==> src/rtl/mul_share_arbiter_pkg.sv <==
// Shared types and widths for the multiplier-sharing sequencer.
// State encoding is fixed so the state register can be decoded directly in debug.
package mul_share_arbiter_pkg;

    localparam int OPW = 8;
    localparam int PW  = 16;

    typedef enum logic [1:0] {
        ST_IDLE = 2'd0,
        ST_WAIT = 2'd1,
        ST_RESP = 2'd2
    } state_t;

endpackage

==> src/rtl/mul_share_arbiter_if.sv <==
// Request/response bundle between client engines (master) and the sequencer (slave).
interface mul_share_arbiter_if
    import mul_share_arbiter_pkg::*;
#(
    parameter int NREQ = 4,
    parameter int IDW  = 2
) ();

    logic [NREQ-1:0]      req_valid;
    logic [NREQ-1:0]      req_ready;
    logic [OPW*NREQ-1:0]  req_x;
    logic [OPW*NREQ-1:0]  req_y;
    logic                 rsp_valid;
    logic                 rsp_ready;
    logic [IDW-1:0]       rsp_id;
    logic [PW-1:0]        rsp_p;

    modport master (
        output req_valid, req_x, req_y, rsp_ready,
        input  req_ready, rsp_valid, rsp_id, rsp_p
    );

    modport slave (
        input  req_valid, req_x, req_y, rsp_ready,
        output req_ready, rsp_valid, rsp_id, rsp_p
    );

endinterface

==> src/rtl/mul_share_arbiter_mult.sv <==
// Combinational 8x8 two's-complement array multiplier with a full 16-bit product.
module mul_share_arbiter_mult (
    input  logic [7:0]  x,
    input  logic [7:0]  y,
    output logic [15:0] p
);

    // Sign-extend to the product width so the low 16 bits are the exact signed product.
    assign p = $signed({{8{x[7]}}, x}) * $signed({{8{y[7]}}, y});

endmodule

==> src/rtl/mul_share_arbiter_rr_arbiter.sv <==
// Round-robin arbiter: searches from rr_last+1 upward (mod NREQ) for the first request.
module mul_share_arbiter_rr_arbiter #(
    parameter int NREQ = 4,
    parameter int IDW  = 2
) (
    input  logic [NREQ-1:0] req,
    input  logic [IDW-1:0]  rr_last,
    input  logic            en,
    output logic [NREQ-1:0] gnt,
    output logic [IDW-1:0]  gnt_idx
);

    logic           found;
    logic [IDW:0]   sum;
    logic [IDW-1:0] idx;

    always_comb begin
        gnt     = '0;
        gnt_idx = '0;
        found   = 1'b0;
        sum     = '0;
        idx     = '0;
        for (int k = 1; k <= NREQ; k++) begin
            // rr_last < NREQ and k <= NREQ, so one conditional subtract is enough to wrap.
            sum = {1'b0, rr_last} + (IDW+1)'(k);
            if (sum >= (IDW+1)'(NREQ)) begin
                sum = sum - (IDW+1)'(NREQ);
            end
            idx = sum[IDW-1:0];
            if (en && !found && req[idx]) begin
                gnt[idx] = 1'b1;
                gnt_idx  = idx;
                found    = 1'b1;
            end
        end
    end

endmodule

==> src/rtl/mul_share_arbiter.sv <==
// Time-shares one combinational multiplier among NREQ requesters with a registered,
// handshaked interface and a programmable operand settle time.
//
// state | meaning
// IDLE  | arbitrating; req_ready asserted to the round-robin winner
// WAIT  | operands held on the multiplier for SETTLE_CYC cycles
// RESP  | product presented on the response channel until accepted
module mul_share_arbiter
    import mul_share_arbiter_pkg::*;
#(
    parameter int NREQ       = 4,
    parameter int IDW        = 2,
    parameter int SETTLE_CYC = 1
) (
    input  logic                 clk,
    input  logic                 rst,
    mul_share_arbiter_if.slave   bus,
    output logic                 busy,
    output logic [15:0]          ops_done
);

    state_t          state_q, state_d;
    logic [IDW-1:0]  rr_last_q, rr_last_d;
    logic [OPW-1:0]  op_x_q, op_x_d;
    logic [OPW-1:0]  op_y_q, op_y_d;
    logic [IDW-1:0]  op_id_q, op_id_d;
    logic [3:0]      cnt_q, cnt_d;
    logic [PW-1:0]   rsp_p_q, rsp_p_d;
    logic [IDW-1:0]  rsp_id_q, rsp_id_d;
    logic            rsp_valid_q, rsp_valid_d;
    logic [15:0]     ops_done_q, ops_done_d;

    logic [NREQ-1:0] gnt;
    logic [IDW-1:0]  gnt_idx;
    logic [PW-1:0]   p;

    mul_share_arbiter_rr_arbiter #(
        .NREQ (NREQ),
        .IDW  (IDW)
    ) u_arb (
        .req     (bus.req_valid),
        .rr_last (rr_last_q),
        .en      (state_q == ST_IDLE),
        .gnt     (gnt),
        .gnt_idx (gnt_idx)
    );

    mul_share_arbiter_mult u_mult (
        .x (op_x_q),
        .y (op_y_q),
        .p (p)
    );

    always_comb begin
        state_d     = state_q;
        rr_last_d   = rr_last_q;
        op_x_d      = op_x_q;
        op_y_d      = op_y_q;
        op_id_d     = op_id_q;
        cnt_d       = cnt_q;
        rsp_p_d     = rsp_p_q;
        rsp_id_d    = rsp_id_q;
        rsp_valid_d = rsp_valid_q;
        ops_done_d  = ops_done_q;
        case (state_q)
            ST_IDLE: begin
                if (|gnt) begin
                    op_x_d    = bus.req_x[{gnt_idx, 3'b000} +: OPW];
                    op_y_d    = bus.req_y[{gnt_idx, 3'b000} +: OPW];
                    op_id_d   = gnt_idx;
                    rr_last_d = gnt_idx;
                    cnt_d     = 4'(SETTLE_CYC - 1);
                    state_d   = ST_WAIT;
                end
            end
            ST_WAIT: begin
                if (cnt_q == 4'd0) begin
                    rsp_p_d     = p;
                    rsp_id_d    = op_id_q;
                    rsp_valid_d = 1'b1;
                    state_d     = ST_RESP;
                end else begin
                    cnt_d = cnt_q - 4'd1;
                end
            end
            ST_RESP: begin
                if (bus.rsp_ready) begin
                    rsp_valid_d = 1'b0;
                    ops_done_d  = ops_done_q + 16'd1;
                    state_d     = ST_IDLE;
                end
            end
            default: state_d = ST_IDLE;
        endcase
    end

    always_ff @(posedge clk) begin
        if (rst) begin
            state_q     <= ST_IDLE;
            rr_last_q   <= IDW'(NREQ - 1);
            op_x_q      <= '0;
            op_y_q      <= '0;
            op_id_q     <= '0;
            cnt_q       <= '0;
            rsp_p_q     <= '0;
            rsp_id_q    <= '0;
            rsp_valid_q <= 1'b0;
            ops_done_q  <= '0;
        end else begin
            state_q     <= state_d;
            rr_last_q   <= rr_last_d;
            op_x_q      <= op_x_d;
            op_y_q      <= op_y_d;
            op_id_q     <= op_id_d;
            cnt_q       <= cnt_d;
            rsp_p_q     <= rsp_p_d;
            rsp_id_q    <= rsp_id_d;
            rsp_valid_q <= rsp_valid_d;
            ops_done_q  <= ops_done_d;
        end
    end

    assign bus.req_ready = gnt;
    assign bus.rsp_valid = rsp_valid_q;
    assign bus.rsp_id    = rsp_id_q;
    assign bus.rsp_p     = rsp_p_q;
    assign busy          = (state_q != ST_IDLE);
    assign ops_done      = ops_done_q;

endmodule

==> src/flat_wrapper.sv <==
// flat-port wrapper written by rule: the top's interface ports become plain ports
module mul_share_arbiter_flat import mul_share_arbiter_pkg::*;
#(
    parameter int NREQ       = 4,
    parameter int IDW        = 2,
    parameter int SETTLE_CYC = 1
)
  (clk, rst, busy, ops_done, bus_req_valid, bus_req_x, bus_req_y, bus_rsp_ready, bus_req_ready, bus_rsp_valid, bus_rsp_id, bus_rsp_p);
  mul_share_arbiter_if #(.NREQ(NREQ), .IDW(IDW)) bus_i ();
  input  logic clk;
  input  logic rst;
  output logic busy;
  output logic [15:0] ops_done;
  input wire logic [$bits(bus_i.req_valid)-1:0] bus_req_valid;
  input wire logic [$bits(bus_i.req_x)-1:0] bus_req_x;
  input wire logic [$bits(bus_i.req_y)-1:0] bus_req_y;
  input wire logic [$bits(bus_i.rsp_ready)-1:0] bus_rsp_ready;
  output wire logic [$bits(bus_i.req_ready)-1:0] bus_req_ready;
  output wire logic [$bits(bus_i.rsp_valid)-1:0] bus_rsp_valid;
  output wire logic [$bits(bus_i.rsp_id)-1:0] bus_rsp_id;
  output wire logic [$bits(bus_i.rsp_p)-1:0] bus_rsp_p;
  assign bus_i.req_valid = bus_req_valid;
  assign bus_i.req_x = bus_req_x;
  assign bus_i.req_y = bus_req_y;
  assign bus_i.rsp_ready = bus_rsp_ready;
  assign bus_req_ready = bus_i.req_ready;
  assign bus_rsp_valid = bus_i.rsp_valid;
  assign bus_rsp_id = bus_i.rsp_id;
  assign bus_rsp_p = bus_i.rsp_p;
  mul_share_arbiter #(.NREQ(NREQ), .IDW(IDW), .SETTLE_CYC(SETTLE_CYC)) u_core (.clk(clk), .rst(rst), .bus(bus_i), .busy(busy), .ops_done(ops_done));
endmodule
==> config.mk <==
export PLATFORM = asap7
export DESIGN_NAME = mul_share_arbiter_flat
export DESIGN_NICKNAME = d
export VERILOG_FILES = /design/src/rtl/mul_share_arbiter_pkg.sv /design/src/rtl/mul_share_arbiter_if.sv /design/src/rtl/mul_share_arbiter_mult.sv /design/src/rtl/mul_share_arbiter_rr_arbiter.sv /design/src/rtl/mul_share_arbiter.sv /design/src/flat_wrapper.sv
export SDC_FILE = /design/constraint.sdc
export NUM_CORES = 1
export LEC_CHECK = 0
export BUFFER_PORTS_ARGS = -buffer_cell BUFx3_ASAP7_75t_R
export CAP_MARGIN = 20
export CORE_UTILIZATION = 49
export CORNER = TC
export DETAILED_ROUTE_END_ITERATION = 16
export GPL_TIMING_DRIVEN = 0
export HOLD_SLACK_MARGIN = 8.0
export MAX_ROUTING_LAYER = M5
export PLACE_DENSITY_LB_ADDON = 0.1
export SKIP_CTS_REPAIR_TIMING = 1
export SYNTH_ARGS = -nofsm -noshare
export SYNTH_HDL_FRONTEND = slang
export SYNTH_HIERARCHICAL = 1
export SYNTH_MINIMUM_KEEP_SIZE = 0
export SYNTH_SLANG_ARGS = --single-unit
==> constraint.sdc <==
# times in ps, capacitances in fF
create_clock -name clk -period 660 [get_ports clk]
set_input_delay 66 -clock clk [delete_from_list [all_inputs] [get_ports clk]]
set_output_delay 66 -clock clk [all_outputs]
set_load 3 [all_outputs]
==> flow_summary.ini <==
[routing]
routed_wirelength_microns = 1860
viasPerCell = 6.63
dr_wl_m4_microns = 143
dr.pass1.iters = 4
ant_nets = 0
drt_first_iter_violations = 163
routedWlPerCell_microns = 1.71
drt-m2-wl_microns = 703
drc = 0
wl_m3_microns = 941
vias = 7190

[yosys]
yosys.area.top_type = DFFHQNx1
ys_top_cells_by_area = DFFHQNx1, FAx1, OA211x2
synth_seq_cells = 61
syn_area_sq_um = 91.0
yosysWarnings = 35
syn_nets = 924
synthTopCellsByCount = INVx1, OA211x2, AND2x2, NAND2x1, DFFHQNx1
ys_seq_area_share_pct = 19.5
syn_inst = 806
synthArstFlopShare_pct = 0
avgSynthCellArea_sq_um = 0.113
yosysMostFrequentCell = INVx1
ys_types = 38
ys.flop_type = DFFHQNx1
synth_top_area_share_pct = 19.5

[sta]
finalCritPeriodShare_pct = 98.0
layout_setup_ws_ps = 13.2
tightest_slew_ps = 121
rsz0062_at_grt = true
slew_viol_final = 0
fmax_ghz = 1.55
hold_viol_final = 0
max_slew_margin_pct = 62.1
skew_ps = 4.91
finalSetupViolations = 0
post-route-min-period_ps = 647

[pwr]
seqPwrFrac_pct = 12.7
powerDensity_nw_per_um2 = 12900
vdd_drop_max_mv = 3.80
leakage_nw = 111
p_sw_mw = 0.611
p_sw_share_pct = 42.2
clkPwrFrac_pct = 8.6
combPwrFrac_pct = 78.7
p_int_mw = 0.838

[die]
ios = 111
core_area_sq_um = 183
dieArea_sq_um = 244
rows = 50
die_w_microns = 15.6
initial_core_util_pct = 49.7
die_y_microns = 15.6

[global_route]
track_usage_pct = 12.0
grt_pass1_wl_microns = 3040
grt_pass1_vias = 6890
grt_remaining_overflow = 0
grt_max_degree = 12

[place]
pre_cts_ws_ps = -72.5
dp_cells = 1015
dp_hpwl_microns = 1520
port-buffer-count = 109
gp_congestion = 0.615

[critical_path]
cp.required_ps = 720
cp-end-kind = flop
cp.arrival_ps = 706
critPathKind = flop to flop
cp-start-kind = flop
cp_max_fo = 5

[clock_tree]
root_buffer = BUFx4
numClockSinks = 61
htree_num_levels = 3
path_clk_slew_ps = 23
clk_path_buf_depth = 2
numCtsBuffers = 9
cts_tree = done
clk_latency_ps = 64

[finish]
layout-drive-gt1-share_pct = 51.1
layout.nets = 1097
area_delta_synth_final_pct = 23.6
antennaDiodeCount = 0
fin_cells = 1084

[outcome]
outcome = finished clean

[min_path]
hold_path_class = input pin to flop

[job]
maxCapViolations = 0
## critical path, cell delays in order (launching register included)
cell and delay (ps):
DFFHQNx1 56, INVx2 14, BUFx6f 22, AND2x4 21
FAx1 21, INVx1 18, FAx1 69, XOR2x2 51
FAx1 56, INVx1 26, FAx1 28, MAJx2 39
OA221x2 34, OR3x1 28, OA211x2 43, AND4x1 20
OR4x1 35, OR2x2 24, OA211x2 34
## routing by layer
layer	vias to the layer above	GRT usage, %	part of all wire, %
M6	0	-	0
M1	2848	-	-
M2	3896	20.5	38
M5	0	2.83	3.8
M7	-	-	0
M3	378	18.7	51
M4	68	2.83	7.7
## flip-flops by register name, summed over array words and instances, names as in the netlist, 2 cells and up
signal,count
u_core/op_x_q,8
u_core/op_id_q,2
u_core/cnt_q,4
u_core/rr_last_q,2
u_core/bus.rsp_p,16
u_core/state_q,2
u_core/bus.rsp_id,2
u_core/ops_done,16
u_core/op_y_q,8
## final timing paths
check	startpoint	to	slack, ps	cells after the start
worst min-delay path	rst	u_core/cnt_q[3]	36	3
worst max register to register	u_core/op_y_q[3]	u_core/bus.rsp_p[14]	13	18
worst min register to register	u_core/cnt_q[3]	u_core/cnt_q[3]	62	2
worst max-delay path	u_core/op_y_q[3]	u_core/bus.rsp_p[14]	13	18
## power groups by stage
stage / logic, mW / registers [mW] / clock network (mW)
floorplan: 0.907 / 0.186 / 0
global placement: 1.02 / 0.188 / 0
detailed placement: 1.03 / 0.188 / 0
global route: 1.19 / 0.186 / 0.129
CTS: 1.03 / 0.183 / 0.125
finish: 1.14 / 0.184 / 0.125
## through the flow
step | instance area [sq um] | utilization [%] | TNS [ps] | total power [mW] | hold slack [ps]
2_1_floorplan | 91.1 | - | -18.8 | 1.09 | 58.9
3_3_place_gp | 104 | 56.6 | -177 | 1.20 | 61.1
3_5_place_dp | 104 | 56.6 | -210 | 1.22 | 62.0
4_1_cts | 106 | 58.1 | -210 | 1.34 | 34.7
5_1_grt | 113 | 61.5 | -7.82 | 1.51 | 33.6
6_report | 113 | 61.5 | 0 | 1.45 | 36.1
## layout by cell type, fill, tap and decap left out, types with 17 or more instances in the layout
master    Yosys  final
AND2x2       66     59
AND3x1       22     22
AND4x1       17     17
AO21x1       21     21
BUFx2        37     28
BUFx3         9    166
BUFx6f        4     19
DFFHQNx1     61     61
FAx1         47     47
INVx1       167    154
NAND2x1      66     65
OA211x2      79     79
OAI21x1      27     27
OR2x2        35     35
XNOR2x2      28     28
XOR2x2       18     18
## cell families (layout without fill, tap and decap cells)
family / after synthesis / after routing / synth area share [%]
AND/OR/NAND/NOR: 262 / 262 / 26.7
XOR/XNOR: 48 / 48 / 8.49
buffers and inverters: 217 / 395 / 12.5
AO/OA/AOI/OAI: 160 / 160 / 20.6
flip-flops: 61 / 61 / 19.5
adder cells (fa/ha/maj): 58 / 58 / 12.1
## cell type report
cell class              instances  area [sq um]
flip-flops and latches         61          17.8
plain buffers                  49          5.03
clock buffers                  15          2.58
well taps                     100          2.92
clock inverters                 1         0.117
fillers                       969          70.5
inverters                     167          7.49
multi-input cells             528          62.3
repair buffers                163          14.3
No activity file was read; power rests on OpenSTA's default activity.
